===== config.mk =====
export PLATFORM = asap7
export DESIGN_NAME = dht_poll_scheduler
export DESIGN_NICKNAME = d
export VERILOG_FILES = /design/src/rtl/dht_pkg.sv /design/src/rtl/dht_ms_timer.sv /design/src/rtl/dht_poll_scheduler.sv
export SDC_FILE = /design/constraint.sdc
export NUM_CORES = 1
export LEC_CHECK = 0
export BUFFER_PORTS_ARGS = -buffer_cell BUFx4_ASAP7_75t_R
export CORE_MARGIN = 1
export CORE_UTILIZATION = 27
export CORNER = WC
export CTS_CLUSTER_DIAMETER = 25
export DETAILED_ROUTE_END_ITERATION = 7
export PLACE_DENSITY = 0.49
export RECOVER_POWER = 25
export SYNTH_ARGS = -nofsm -noshare
export SYNTH_HDL_FRONTEND = slang
export SYNTH_HIERARCHICAL = 1
export SYNTH_MINIMUM_KEEP_SIZE = 0
export SYNTH_SLANG_ARGS = --single-unit

===== constraint.sdc =====
# times in ps, capacitances in fF
create_clock -name clk -period 2520 [get_ports clk]
set_input_delay 378 -clock clk [delete_from_list [all_inputs] [get_ports clk]]
set_output_delay 378 -clock clk [all_outputs]
set_load 3 [all_outputs]

===== src/rtl/dht_pkg.sv =====
// Shared types, frame layout and checksum helper for the DHT poll scheduler.
// Contents: state enum, 40-bit frame byte offsets, frame payload struct,
//           timer counter width and the four-byte 8-bit checksum function.
package dht_pkg;

   localparam int unsigned FRAME_W = 40;
   localparam int unsigned MS_W    = 16;

   localparam int unsigned HUM_INT_MSB  = 39;
   localparam int unsigned HUM_INT_LSB  = 32;
   localparam int unsigned HUM_DEC_MSB  = 31;
   localparam int unsigned HUM_DEC_LSB  = 24;
   localparam int unsigned TEMP_INT_MSB = 23;
   localparam int unsigned TEMP_INT_LSB = 16;
   localparam int unsigned TEMP_DEC_MSB = 15;
   localparam int unsigned TEMP_DEC_LSB = 8;
   localparam int unsigned CKSUM_MSB    = 7;
   localparam int unsigned CKSUM_LSB    = 0;

   typedef enum logic [2:0] {
      ST_IDLE      = 3'd0,
      ST_ISSUE     = 3'd1,
      ST_WAIT_DONE = 3'd2,
      ST_CHECK     = 3'd3,
      ST_HOLDOFF   = 3'd4
   } dht_state_e;

   typedef struct packed {
      logic [7:0] hum_int;
      logic [7:0] hum_dec;
      logic [7:0] temp_int;
      logic [7:0] temp_dec;
      logic [7:0] cksum;
   } dht_frame_t;

   // Sensor checksum: plain 8-bit wrapping sum of the four data bytes.
   function automatic logic [7:0] dht_cksum(input logic [7:0] b4, input logic [7:0] b3,
                                            input logic [7:0] b2, input logic [7:0] b1);
      return b4 + b3 + b2 + b1;
   endfunction

endpackage


===== src/rtl/dht_ms_timer.sv =====
// Millisecond timer: MS_DIV-cycle prescaler feeding a ms counter.
// Ports: clk, rst (async active-low), clr (restart both counters next edge),
//        limit (wait length in ms), reached (high in the last cycle of a
//        limit-ms wait, i.e. limit*MS_DIV cycles after the clearing edge).
module dht_ms_timer
   import dht_pkg::*;
#(
   parameter int unsigned MS_DIV = 100_000
) (
   input  logic            clk,
   input  logic            rst,
   input  logic            clr,
   input  logic [MS_W-1:0] limit,
   output logic            reached
);

   localparam int unsigned PRE_W = (MS_DIV > 1) ? $clog2(MS_DIV) : 1;

   logic [PRE_W-1:0] pre_q;
   logic [MS_W-1:0]  ms_q;
   logic             tick_c;

   assign tick_c = (pre_q == PRE_W'(MS_DIV - 1));

   // Firing on the last prescaler cycle of the final ms lets the caller leave
   // the state on the edge that completes exactly limit*MS_DIV cycles.
   assign reached = tick_c && (ms_q == (limit - MS_W'(1)));

   always_ff @(posedge clk or negedge rst) begin
      if (!rst) begin
         pre_q <= '0;
         ms_q  <= '0;
      end else if (clr) begin
         pre_q <= '0;
         ms_q  <= '0;
      end else if (tick_c) begin
         pre_q <= '0;
         ms_q  <= ms_q + MS_W'(1);
      end else begin
         pre_q <= pre_q + PRE_W'(1);
      end
   end

endmodule


===== src/rtl/dht_poll_scheduler.sv =====
// DHT read sequencer: issues reads on enable/trig, supervises each with a
// timeout, validates the checksum, retries, and enforces hold-off intervals.
// Ports: clk, rst (async active-low), enable (continuous polling), trig
//        (one-shot request), rd_start/rd_done/rd_data (reader handshake),
//        hum_int/hum_dec/temp_int/temp_dec (last good frame), valid (update
//        strobe), err_cksum/err_timeout (last attempt status), busy (not
//        idle), fail_cnt (saturating count of reads failed after all retries).
module dht_poll_scheduler
   import dht_pkg::*;
#(
   parameter int unsigned MS_DIV     = 100_000,
   parameter int unsigned PERIOD_MS  = 2000,
   parameter int unsigned RETRY_MS   = 1000,
   parameter int unsigned TIMEOUT_MS = 10,
   parameter int unsigned MAX_RETRY  = 3
) (
   input  logic               clk,
   input  logic               rst,
   input  logic               enable,
   input  logic               trig,
   output logic               rd_start,
   input  logic               rd_done,
   input  logic [FRAME_W-1:0] rd_data,
   output logic [7:0]         hum_int,
   output logic [7:0]         hum_dec,
   output logic [7:0]         temp_int,
   output logic [7:0]         temp_dec,
   output logic               valid,
   output logic               err_cksum,
   output logic               err_timeout,
   output logic               busy,
   output logic [7:0]         fail_cnt
);

   localparam int unsigned ATT_W = 8;

   dht_state_e       state, next_state;
   dht_frame_t       frame_q, frame_d;
   logic [ATT_W-1:0] attempt_q, attempt_d;
   logic             retry_pend_q, retry_pend_d;
   logic [MS_W-1:0]  hold_q, hold_d, timer_limit_c;
   logic             timer_clr_c, timer_reached;
   logic             cksum_ok_c, load_bytes_c, fail_path_c;
   logic             rd_start_d, valid_d, err_cksum_d, err_timeout_d, busy_d;
   logic [7:0]       fail_cnt_d;

   assign cksum_ok_c = (dht_cksum(frame_q.hum_int, frame_q.hum_dec,
                                  frame_q.temp_int, frame_q.temp_dec) == frame_q.cksum);

   // Only WAIT_DONE and HOLDOFF consult the timer; any state change restarts it.
   assign timer_limit_c = (state == ST_WAIT_DONE) ? MS_W'(TIMEOUT_MS) : hold_q;
   assign timer_clr_c   = (next_state != state);

   dht_ms_timer #(
      .MS_DIV (MS_DIV)
   ) u_timer (
      .clk     (clk),
      .rst     (rst),
      .clr     (timer_clr_c),
      .limit   (timer_limit_c),
      .reached (timer_reached)
   );

   // State register.
   always_ff @(posedge clk or negedge rst) begin
      if (!rst) state <= ST_IDLE;
      else      state <= next_state;
   end

   // Next-state logic; rd_done beats a coincident timeout.
   always_comb begin
      next_state = state;
      case (state)
         ST_IDLE:      if (enable || trig) next_state = ST_ISSUE;
         ST_ISSUE:     next_state = ST_WAIT_DONE;
         ST_WAIT_DONE: begin
            if (rd_done)            next_state = ST_CHECK;
            else if (timer_reached) next_state = ST_HOLDOFF;
         end
         ST_CHECK:     next_state = ST_HOLDOFF;
         ST_HOLDOFF:   if (timer_reached) next_state = retry_pend_q ? ST_ISSUE : ST_IDLE;
         default:      next_state = ST_IDLE;
      endcase
   end

   // Output / datapath next values.
   always_comb begin
      frame_d       = frame_q;
      attempt_d     = attempt_q;
      retry_pend_d  = retry_pend_q;
      hold_d        = hold_q;
      err_cksum_d   = err_cksum;
      err_timeout_d = err_timeout;
      fail_cnt_d    = fail_cnt;
      valid_d       = 1'b0;
      load_bytes_c  = 1'b0;
      fail_path_c   = 1'b0;
      rd_start_d    = (next_state == ST_ISSUE);
      busy_d        = (next_state != ST_IDLE);

      case (state)
         ST_WAIT_DONE: begin
            if (rd_done) begin
               frame_d.hum_int  = rd_data[HUM_INT_MSB:HUM_INT_LSB];
               frame_d.hum_dec  = rd_data[HUM_DEC_MSB:HUM_DEC_LSB];
               frame_d.temp_int = rd_data[TEMP_INT_MSB:TEMP_INT_LSB];
               frame_d.temp_dec = rd_data[TEMP_DEC_MSB:TEMP_DEC_LSB];
               frame_d.cksum    = rd_data[CKSUM_MSB:CKSUM_LSB];
            end else if (timer_reached) begin
               err_timeout_d = 1'b1;
               err_cksum_d   = 1'b0;
               fail_path_c   = 1'b1;
            end
         end
         ST_CHECK: begin
            if (cksum_ok_c) begin
               load_bytes_c  = 1'b1;
               valid_d       = 1'b1;
               err_cksum_d   = 1'b0;
               err_timeout_d = 1'b0;
               attempt_d     = '0;
               hold_d        = MS_W'(PERIOD_MS);
            end else begin
               err_cksum_d   = 1'b1;
               err_timeout_d = 1'b0;
               fail_path_c   = 1'b1;
            end
         end
         ST_HOLDOFF: if (timer_reached) retry_pend_d = 1'b0;
         default: ;
      endcase

      // Shared failure path: retry while attempts remain, else count the loss.
      if (fail_path_c) begin
         if (attempt_q < ATT_W'(MAX_RETRY - 1)) begin
            attempt_d    = attempt_q + ATT_W'(1);
            retry_pend_d = 1'b1;
            hold_d       = MS_W'(RETRY_MS);
         end else begin
            attempt_d    = '0;
            hold_d       = MS_W'(PERIOD_MS);
            fail_cnt_d   = (fail_cnt == 8'hFF) ? fail_cnt : fail_cnt + 8'd1;
         end
      end
   end

   // Registered outputs and datapath.
   always_ff @(posedge clk or negedge rst) begin
      if (!rst) begin
         frame_q      <= '0;
         attempt_q    <= '0;
         retry_pend_q <= 1'b0;
         hold_q       <= '0;
         rd_start     <= 1'b0;
         valid        <= 1'b0;
         err_cksum    <= 1'b0;
         err_timeout  <= 1'b0;
         busy         <= 1'b0;
         fail_cnt     <= '0;
         hum_int      <= '0;
         hum_dec      <= '0;
         temp_int     <= '0;
         temp_dec     <= '0;
      end else begin
         frame_q      <= frame_d;
         attempt_q    <= attempt_d;
         retry_pend_q <= retry_pend_d;
         hold_q       <= hold_d;
         rd_start     <= rd_start_d;
         valid        <= valid_d;
         err_cksum    <= err_cksum_d;
         err_timeout  <= err_timeout_d;
         busy         <= busy_d;
         fail_cnt     <= fail_cnt_d;
         if (load_bytes_c) begin
            hum_int  <= frame_q.hum_int;
            hum_dec  <= frame_q.hum_dec;
            temp_int <= frame_q.temp_int;
            temp_dec <= frame_q.temp_dec;
         end
      end
   end

endmodule


==> metrics.cfg, run 1 <==
[layout]
fillCellCount = 1867
nets = 1007
syn_to_final_growth_pct = 21.8
antennaDiodeCount = 0
drive_gt1_share_pct = 27.6
mostFrequentLayoutCells = DFFASRHQNx1 (127), TIEHIx1 (127), INVx1 (114)

[routing]
ant_nets = 0
drtIter0Drc = 122
wl_per_cell_um = 1.94
dr_wl_m3_mm = 1.04
wl_m2_um = 890
wl_m4_um = 131
drc_errors = 0
vias_per_cell = 6.18
drt_wl_total_mm = 2.14
via_count = 6831
dr.pass1.iters = 3
highest_layer = M5

[logic_synthesis]
avgSynthCellArea_um2 = 0.145
seq_area_frac_synth_pct = 46.5
netlist_area_um2 = 104
synth_cell_types = 45
synth_async_sr_flop_share_pct = 100
synthFlopType = DFFASRHQNx1
yosysWarnings = 33
ys_seq_elements = 127
synthCells = 713

[worst_hold_path]
holdCritPathClass = flip-flop to flip-flop
whs_path_depth = 1

[clock_network]
cts_setup_buffers = 0
cts_tree = done
post_cts_resized = 0
cts.root.buffer_cell = BUFx4
htreeDepth = 4
clk_path_buf_depth = 2
cts_buffers = 17
cts.clk_slew.worst_paths_ps = 23
clock_sinks = 127
holdBufCountCts = 0
clk_latency_ps = 130

[floorplan]
rows = 72
io_pins = 90
die_w_um = 21.6
dieArea_um2 = 466
die_height_um = 21.6
start_util_pct = 27.3
core-area_um2 = 380

[outcome]
violations = max-slew violations
outcome = finished with violations

[global_route]
gr-total-overflow = 0
grt_max_degree = 68
grt_usage_pct = 5.78
grt_pass1_wl_mm = 3.33
grt_pass1_vias = 6312

[power]
p_leak_nw = 1520
p_per_area_nw_per_um2 = 680
peakVddDrop_uv = 425

[timing]
tns_ps = 0
period_minus_slack_ps = 1311
max_slew.worst_pin.slew_ps = 471
finalSetupViolCount = 0
setup_ws_ps = 1209
fin_skew_ps = 9.81
fin_crit_sh_pct = 52.0
rsz0062_at_grt = false
slew_headroom_pct = -47.2
finalHoldViolCount = 0
slew_viol_final = 130
fmax_mhz = 763

[setup_path]
worstPathMaxFanout = 39
reg2reg_depth = 19
critPathCaptureType = flip-flop
crit_required_ps = 2612
worstPathArrival_ps = 1403
startpoint_type = flip-flop
critPathKind = flip-flop to flip-flop

[place]
port_buffers = 89
dpl_worst_slack_ps = 1206
routabilityCongestion = 0.540
hpwl_mm = 1.60

[run]
max_cap_viol_count = 0

-- per-stage QoR --
stage / cells / power, mW / hold slack [ps] / cell area, µm² / util [%]
floorplan: 863 / 0.0325 / 81.7 / 110 / -
global placement: 1073 / 0.0353 / 90.3 / 121 / 31.8
detailed placement: 1073 / 0.0353 / 84.8 / 121 / 31.8
CTS: 1105 / 0.0869 / 86.6 / 126 / 33.2
global route: 1105 / 0.0891 / 89.3 / 126 / 33.2
finish: 1105 / 0.0858 / 86.8 / 126 / 33.2
-- synth_stat cells (2+ instances only) --
master,n,area share [%]
DFFASRHQNx1,127,46
INVx1,114,4.8
NAND2x1,61,5.2
AO21x1,56,4.7
AND3x1,53,4.5
OA21x2,41,4.0
OR3x1,34,2.9
XNOR2x2,24,3.7
AND2x2,22,1.9
XOR2x2,22,3.4
NOR2x1,21,1.8
BUFx2,20,1.4
OAI21x1,15,1.7
FAx1,14,2.8
OR2x2,11,0.93
OR4x1,11,1.1
OR5x1,6,0.68
XNOR2x1,6,1.0
AND4x1,5,0.49
AO22x1,5,0.63
AND5x1,4,0.45
BUFx12f,4,1.0
OA211x2,4,0.45
MAJx2,3,0.38
OR2x4,3,0.34
AO221x1,2,0.28
AOI21x1,2,0.23
AOI22x1,2,0.28
BUFx3,2,0.17
BUFx6f,2,0.28
OR5x2,2,0.25
TIEHIx1,2,0.084
-- worst paths after layout --
| check | startpoint | to | slack [ps] |
|---|---|---|---|
| worst max-delay path | state[1] | u_timer/ms_q[12] | 1209 |
| worst min-delay path | hold_q[9] | hold_q[9] | 87 |
| worst max register to register | state[1] | u_timer/ms_q[12] | 1209 |
| worst min register to register | hold_q[9] | hold_q[9] | 87 |
| max in group asynchronous | rst | frame_q[23] | 1801 |
| min in group asynchronous | rst | temp_dec[2] | 353 |
-- sequential cells by signal, indices dropped and copies added, names as in the netlist --
register,cells
attempt_q,2
busy,1
err_cksum,1
err_timeout,1
fail_cnt,8
frame_q,40
hold_q,3
hum_dec,8
hum_int,8
rd_start,1
retry_pend_q,1
state,3
temp_dec,8
temp_int,8
u_timer/ms_q,16
u_timer/pre_q,17
valid,1
-- worst max-delay path, cell delays in order (launching register included) --
cell,delay (ps)
DFFASRHQNx1,110
INVx1,47
AND3x1,46
BUFx2,109
NOR2x1,147
OR4x1,88
OR5x1,89
OR3x1,59
AO21x1,39
NAND2x1,15
AND5x1,88
AO21x1,39
AND4x1,55
OR2x2,48
INVx1,17
BUFx2,68
OA21x2,61
OR3x1,66
OR3x1,54
AOI21x1,18
-- area by class of cell --
type	instances	area, µm²	area share [%]
Inverter	114	4.99	3.95
Tap cell	144	4.20	3.33
Sequential cell	127	48.1	38.2
Timing Repair Buffer	94	9.42	7.47
Clock buffer	23	4.51	3.57
Multi-Input combinational cell	441	47.3	37.5
Tie cell	153	6.69	5.31
Clock inverter	9	0.860	0.682
-- report_power, final --
| group | internal [mW] | switching (mW) | leakage [nW] | total [mW] |
|---|---|---|---|---|
| combinational | 0.00156 | 0.00285 | 1150 | 0.00556 |
| sequential | 0.0288 | 0 | 267 | 0.0290 |
| clock | 0.0305 | 0.0206 | 107 | 0.0512 |
| total | 0.0608 | 0.0234 | 1520 | 0.0858 |
-- logic make-up after synthesis --
group	Yosys count	synth area share, %
AND/OR/NAND/NOR	238	21.1
XOR/XNOR	52	8.14
buffers and inverters	142	7.69
adder cells (fa/ha/maj)	17	3.14
flip-flops	127	46.5
other	3	0.127
AO/OA/AOI/OAI	134	13.4
-- metal layers --
metal | track usage, % | up-vias
M5 | 2.21 | 0
M6 | 0 | 0
M7 | 0 | -
M3 | 11.0 | 270
M4 | 1.67 | 71
M2 | 13.5 | 3883
M1 | - | 2607
(Power assumes the default switching activity.)
==> run 2: changes to the inputs <==
Settings changed: PLACE_DENSITY 0.49 to 0.5.
Clock period 2520 ps to 1180 ps, I/O delays scaled along.
==> metrics.cfg, run 2 (synthesized netlist as in run 1, its figures left out) <==
[outcome]
outcome = finished with violations
violations = max-slew violations

[clock_network]
clock_sinks = 127
cts_buffers = 17
cts_setup_buffers = 0
cts.root.buffer_cell = BUFx4
cts_tree = done
htreeDepth = 4
holdBufCountCts = 0
clk_path_buf_depth = 2
post_cts_resized = 0
cts.clk_slew.worst_paths_ps = 22
clk_latency_ps = 125

[timing]
max_slew.worst_pin.slew_ps = 481
slew_viol_final = 130
fmax_mhz = 922
rsz0062_at_grt = false
tns_ps = 0
finalSetupViolCount = 0
finalHoldViolCount = 0
period_minus_slack_ps = 1084
fin_skew_ps = 8.02
setup_ws_ps = 95.8
slew_headroom_pct = -50.3
fin_crit_sh_pct = 91.9

[power]
p_leak_nw = 1520
sw_frac_of_total_pct = 24.8
switchingPower_uw = 44.9
p_int_uw = 135
p_clk_share_pct = 60.1
p_per_area_nw_per_um2 = 1430
peakVddDrop_uv = 673
comb_power_share_pct = 5.8
power_frac_seq_pct = 34.1
power_uw = 181

[place]
port_buffers = 89
hpwl_mm = 1.58
place_area_um2 = 121
dpl_worst_slack_ps = 102
routabilityCongestion = 0.532

[setup_path]
critPathCaptureType = flip-flop
r2r_slack_ps = 96
worstPathMaxFanout = 7
crit_cells = 17
rr_startpoint = state[1]
startpoint_type = flip-flop
critPathKind = flip-flop to flip-flop
crit_path_cell_trace = INVx1 > AND3x1 > NOR2x1 > OR5x1 > OR3x1 > OR3x1 > XNOR2x2 > AND5x1 > AND5x1 > AO21x1 > AND4x1 > OR2x2 > INVx1 > OA21x2 > OR3x1 > OR3x1 > AOI21x1
r2r-end = u_timer/ms_q[12]
path_common_cell = OR3x1
reg2reg_depth = 17
critPathMaxStageDelay_ps = 109
crit_required_ps = 1268
crit_family = simple AND/OR/NAND/NOR gates
worstPathArrival_ps = 1172
path_buf_inv = 2
slowest_stage = DFFASRHQNx1

[routing]
drt_wl_total_mm = 2.12
vias_per_cell = 6.15
dr.pass1.iters = 4
ant_nets = 0
via_count = 6803
drc_errors = 0
wl_per_cell_um = 1.92
drtIter0Drc = 145

[worst_hold_path]
holdCritPathClass = flip-flop to flip-flop
hp-start = hold_q[9]
whs_path_depth = 1
worstHoldEndpoint = hold_q[9]

[layout]
mostFrequentLayoutCells = DFFASRHQNx1 (127), TIEHIx1 (127), INVx1 (114)
syn_to_final_growth_pct = 21.9
reg.largest.list = frame_q x40, u_timer/pre_q x17, u_timer/ms_q x16
nets = 1009
largest_reg_flops = 40
post-route-util_pct = 33.2
top_register = frame_q
antennaDiodeCount = 0
design_area_um2 = 126
drive_gt1_share_pct = 27.7

[global_route]
gr-total-overflow = 0
grt_max_degree = 70
grt_usage_pct = 5.71
grt_pass1_vias = 6199
grt_pass1_wl_mm = 3.29

[floorplan]
die_w_um = 21.6
core-area_um2 = 380
start_util_pct = 27.3
rows = 72
dieArea_um2 = 466
die_height_um = 21.6
io_pins = 90

[run]
max_cap_viol_count = 0

## run 2: cell types whose count changed in the layout (fill, tap and decap cells not counted), sizes merged
cell	before	now
BUF	117	125
INV	123	116
## run 2: metal layers
layer / track usage (%) / wire [µm] / vias to the layer above
M1: - / - / 2611
M2: 13.2 / 888 / 3863
M3: 11.1 / 1010 / 261
M4: 1.67 / 135 / 68
M5: 2.10 / 89 / 0
M6: 0 / 0 / 0
M7: 0 / 0 / -
## run 2: power by group through the flow
stage	logic, mW	clock network [mW]	registers (mW)
3_5_place_dp	0.0107	0	0.0631
5_1_grt	0.0113	0.115	0.0617
6_report	0.0106	0.109	0.0617
2_1_floorplan	0.00494	0	0.0631
4_1_cts	0.0107	0.111	0.0617
3_3_place_gp	0.0107	0	0.0631
## run 2: worst max path at each step
stage,slack [ps],startpoint,to
after floorplan,54,state[1],u_timer/ms_q[13]
after global placement,116,state[1],u_timer/ms_q[12]
after detailed placement,102,state[1],u_timer/ms_q[12]
after CTS,95,state[1],u_timer/ms_q[12]
after global routing,53,state[1],u_timer/ms_q[12]
final,96,state[1],u_timer/ms_q[12]
## run 2: final cells by class
cell class                 instances  area, µm²
tie                              153       6.69
inverter                         114       4.99
multi-input combinational        441       47.3
sequential                       127       48.1
clock buffer                      29       5.18
clock inverter                     2      0.160
fill                            1847        254
tap                              144       4.20
timing repair buffer              96       9.56
## run 2: per-stage QoR
step | hold slack [ps] | std cells
after floorplan | 81.7 | 863
after global placement | 89.8 | 1075
after detailed placement | 89.0 | 1075
after CTS | 79.7 | 1106
after global routing | 86.3 | 1106
final | 89.1 | 1106
==> run 3: changes to the inputs <==
Clock period 1180 ps to 934 ps, I/O delays scaled along.
==> metrics.cfg, run 3 (synthesized netlist as in run 1, its figures left out) <==
[clock_network]
holdBufCountCts = 0
clock_sinks = 127
cts.root.buffer_cell = BUFx4
cts.clk_slew.worst_paths_ps = 23
cts_buffers = 17
cts_tree = done
clk_latency_ps = 126
htreeDepth = 4
clk_path_buf_depth = 2

[outcome]
violations = max-slew violations
outcome = finished with violations

[worst_hold_path]
whs_path_depth = 2
holdCritPathClass = input port to flip-flop

[setup_path]
crit_family = simple AND/OR/NAND/NOR gates
startpoint_type = flip-flop
worstPathMaxFanout = 9
crit_path_cell_trace = INVx2 > AND3x4 > BUFx3 > OR5x1 > OR3x1 > OR3x1 > XNOR2x2 > AND5x1 > AND5x2 > BUFx2 > AO21x1 > AO21x1 > OR2x6 > INVx5 > OA21x2 > OR3x1 > OR3x1 > AOI21x1
slowest_stage = DFFASRHQNx1
worstPathArrival_ps = 1001
critPathCaptureType = flip-flop
critPathMaxStageDelay_ps = 92
reg2reg_depth = 18
crit_required_ps = 1027
crit_cells = 18
path_common_cell = OR3x1
critPathKind = flip-flop to flip-flop
path_buf_inv = 4

[routing]
wl_per_cell_um = 1.92
drtIter0Drc = 79
dr.pass1.iters = 3
drc_errors = 0
ant_nets = 0
via_count = 6891
vias_per_cell = 6.10
drt_wl_total_mm = 2.17

[layout]
fillCellCount = 1873
reg.largest.list = frame_q x40, u_timer/pre_q x17, u_timer/ms_q x16
largest_reg_flops = 40
mostFrequentLayoutCells = DFFASRHQNx1 (127), TIEHIx1 (127), INVx1 (112)
top_register = frame_q
drive_gt1_share_pct = 30.1
design_area_um2 = 129
nets = 1032
syn_to_final_growth_pct = 24.4
antennaDiodeCount = 0

[timing]
finalHoldViolCount = 0
finalSetupViolCount = 0
rsz0062_at_grt = false
max_slew.worst_pin.slew_ps = 374
slew_headroom_pct = -16.8
fin_skew_ps = 8.08
fin_crit_sh_pct = 97.2
fmax_mhz = 1100
period_minus_slack_ps = 908
slew_viol_final = 54

[power]
peakVddDrop_uv = 977
p_leak_nw = 1590
p_per_area_nw_per_um2 = 1710
p_int_uw = 151
switchingPower_uw = 66.9
power_frac_seq_pct = 35.4
power_uw = 220
comb_power_share_pct = 6.1
sw_frac_of_total_pct = 30.4
p_clk_share_pct = 58.5

[global_route]
grt_usage_pct = 5.80
grt_pass1_wl_mm = 3.36
gr-total-overflow = 0
grt_pass1_vias = 6346
grt_max_degree = 76

[floorplan]
io_pins = 90
die_height_um = 21.6
die_w_um = 21.6
dieArea_um2 = 466
start_util_pct = 27.3
core-area_um2 = 380
rows = 72

[run]
max_cap_viol_count = 0

[place]
place_area_um2 = 123
port_buffers = 89
hpwl_mm = 1.63
routabilityCongestion = 0.544

run 3: metrics by stage:
stage	hold WS (ps)	TNS [ps]	worst slack, ps	utilization [%]	std cells
6_report	55.5	0	26.2	33.9	1130
5_1_grt	45.7	0	0.267	33.9	1130
4_1_cts	35.0	0	13.1	33.7	1122
3_5_place_dp	95.9	-4.79	-2.74	32.3	1088
3_3_place_gp	96.2	0	9.41	32.3	1088
2_1_floorplan	88.8	-244	-74.6	-	863
run 3: power groups by stage:
| stage | clock network, mW | logic (mW) | registers [mW] |
|---|---|---|---|
| floorplan | 0 | 0.00602 | 0.0797 |
| global placement | 0 | 0.0133 | 0.0797 |
| detailed placement | 0 | 0.0132 | 0.0797 |
| CTS | 0.131 | 0.0132 | 0.0778 |
| global route | 0.136 | 0.0145 | 0.0777 |
| finish | 0.129 | 0.0135 | 0.0778 |
run 3: repair_timing:
item | CTS | global route
gates cloned | 0 | 0
gates resized for setup | 0 | 2
hold endpoints to repair | 0 | 0
pin swaps | 2 | 6
setup buffers | 2 | 6
setup endpoints to repair | 2 | 38
run 3: metal layers:
layer | vias to the layer above | share of wire (%) | GRT usage [%] | wire length [µm]
M1 | 2660 | - | - | -
M2 | 3898 | 42 | 13.5 | 905
M3 | 255 | 48 | 11.1 | 1040
M4 | 78 | 6.2 | 1.79 | 134
M5 | 0 | 4.0 | 2.10 | 86
M6 | 0 | 0 | 0 | 0
M7 | - | 0 | 0 | 0
run 3: worst paths after layout:
| check | startpoint | to | slack [ps] |
|---|---|---|---|
| worst min-delay path | rd_data[31] | frame_q[31] | 56 |
| max in group asynchronous | rst | busy | 422 |
| worst max-delay path | state[1] | u_timer/ms_q[14] | 26 |
| worst min register to register | frame_q[18] | temp_int[2] | 95 |
| min in group asynchronous | rst | temp_dec[1] | 89 |
| worst max register to register | state[1] | u_timer/ms_q[14] | 26 |
run 3: worst register-to-register path, delay by kind of cell (launching register included):
family,cells,stage delay (ps)
xor+xnor,1,44
simple gates,9,524
flops,1,92
buf+inv,4,111
compound gates,4,104
run 3: area by class of cell:
| cell class | instances | area [µm²] | area share (%) |
|---|---|---|---|
| clock inverter | 14 | 1.55 | 1.20 |
| inverter | 114 | 5.06 | 3.93 |
| tap | 144 | 4.20 | 3.26 |
| clock buffer | 18 | 3.57 | 2.77 |
| tie | 153 | 6.69 | 5.20 |
| multi-input combinational | 441 | 47.9 | 37.1 |
| timing repair buffer | 119 | 11.8 | 9.12 |
| sequential | 127 | 48.1 | 37.4 |
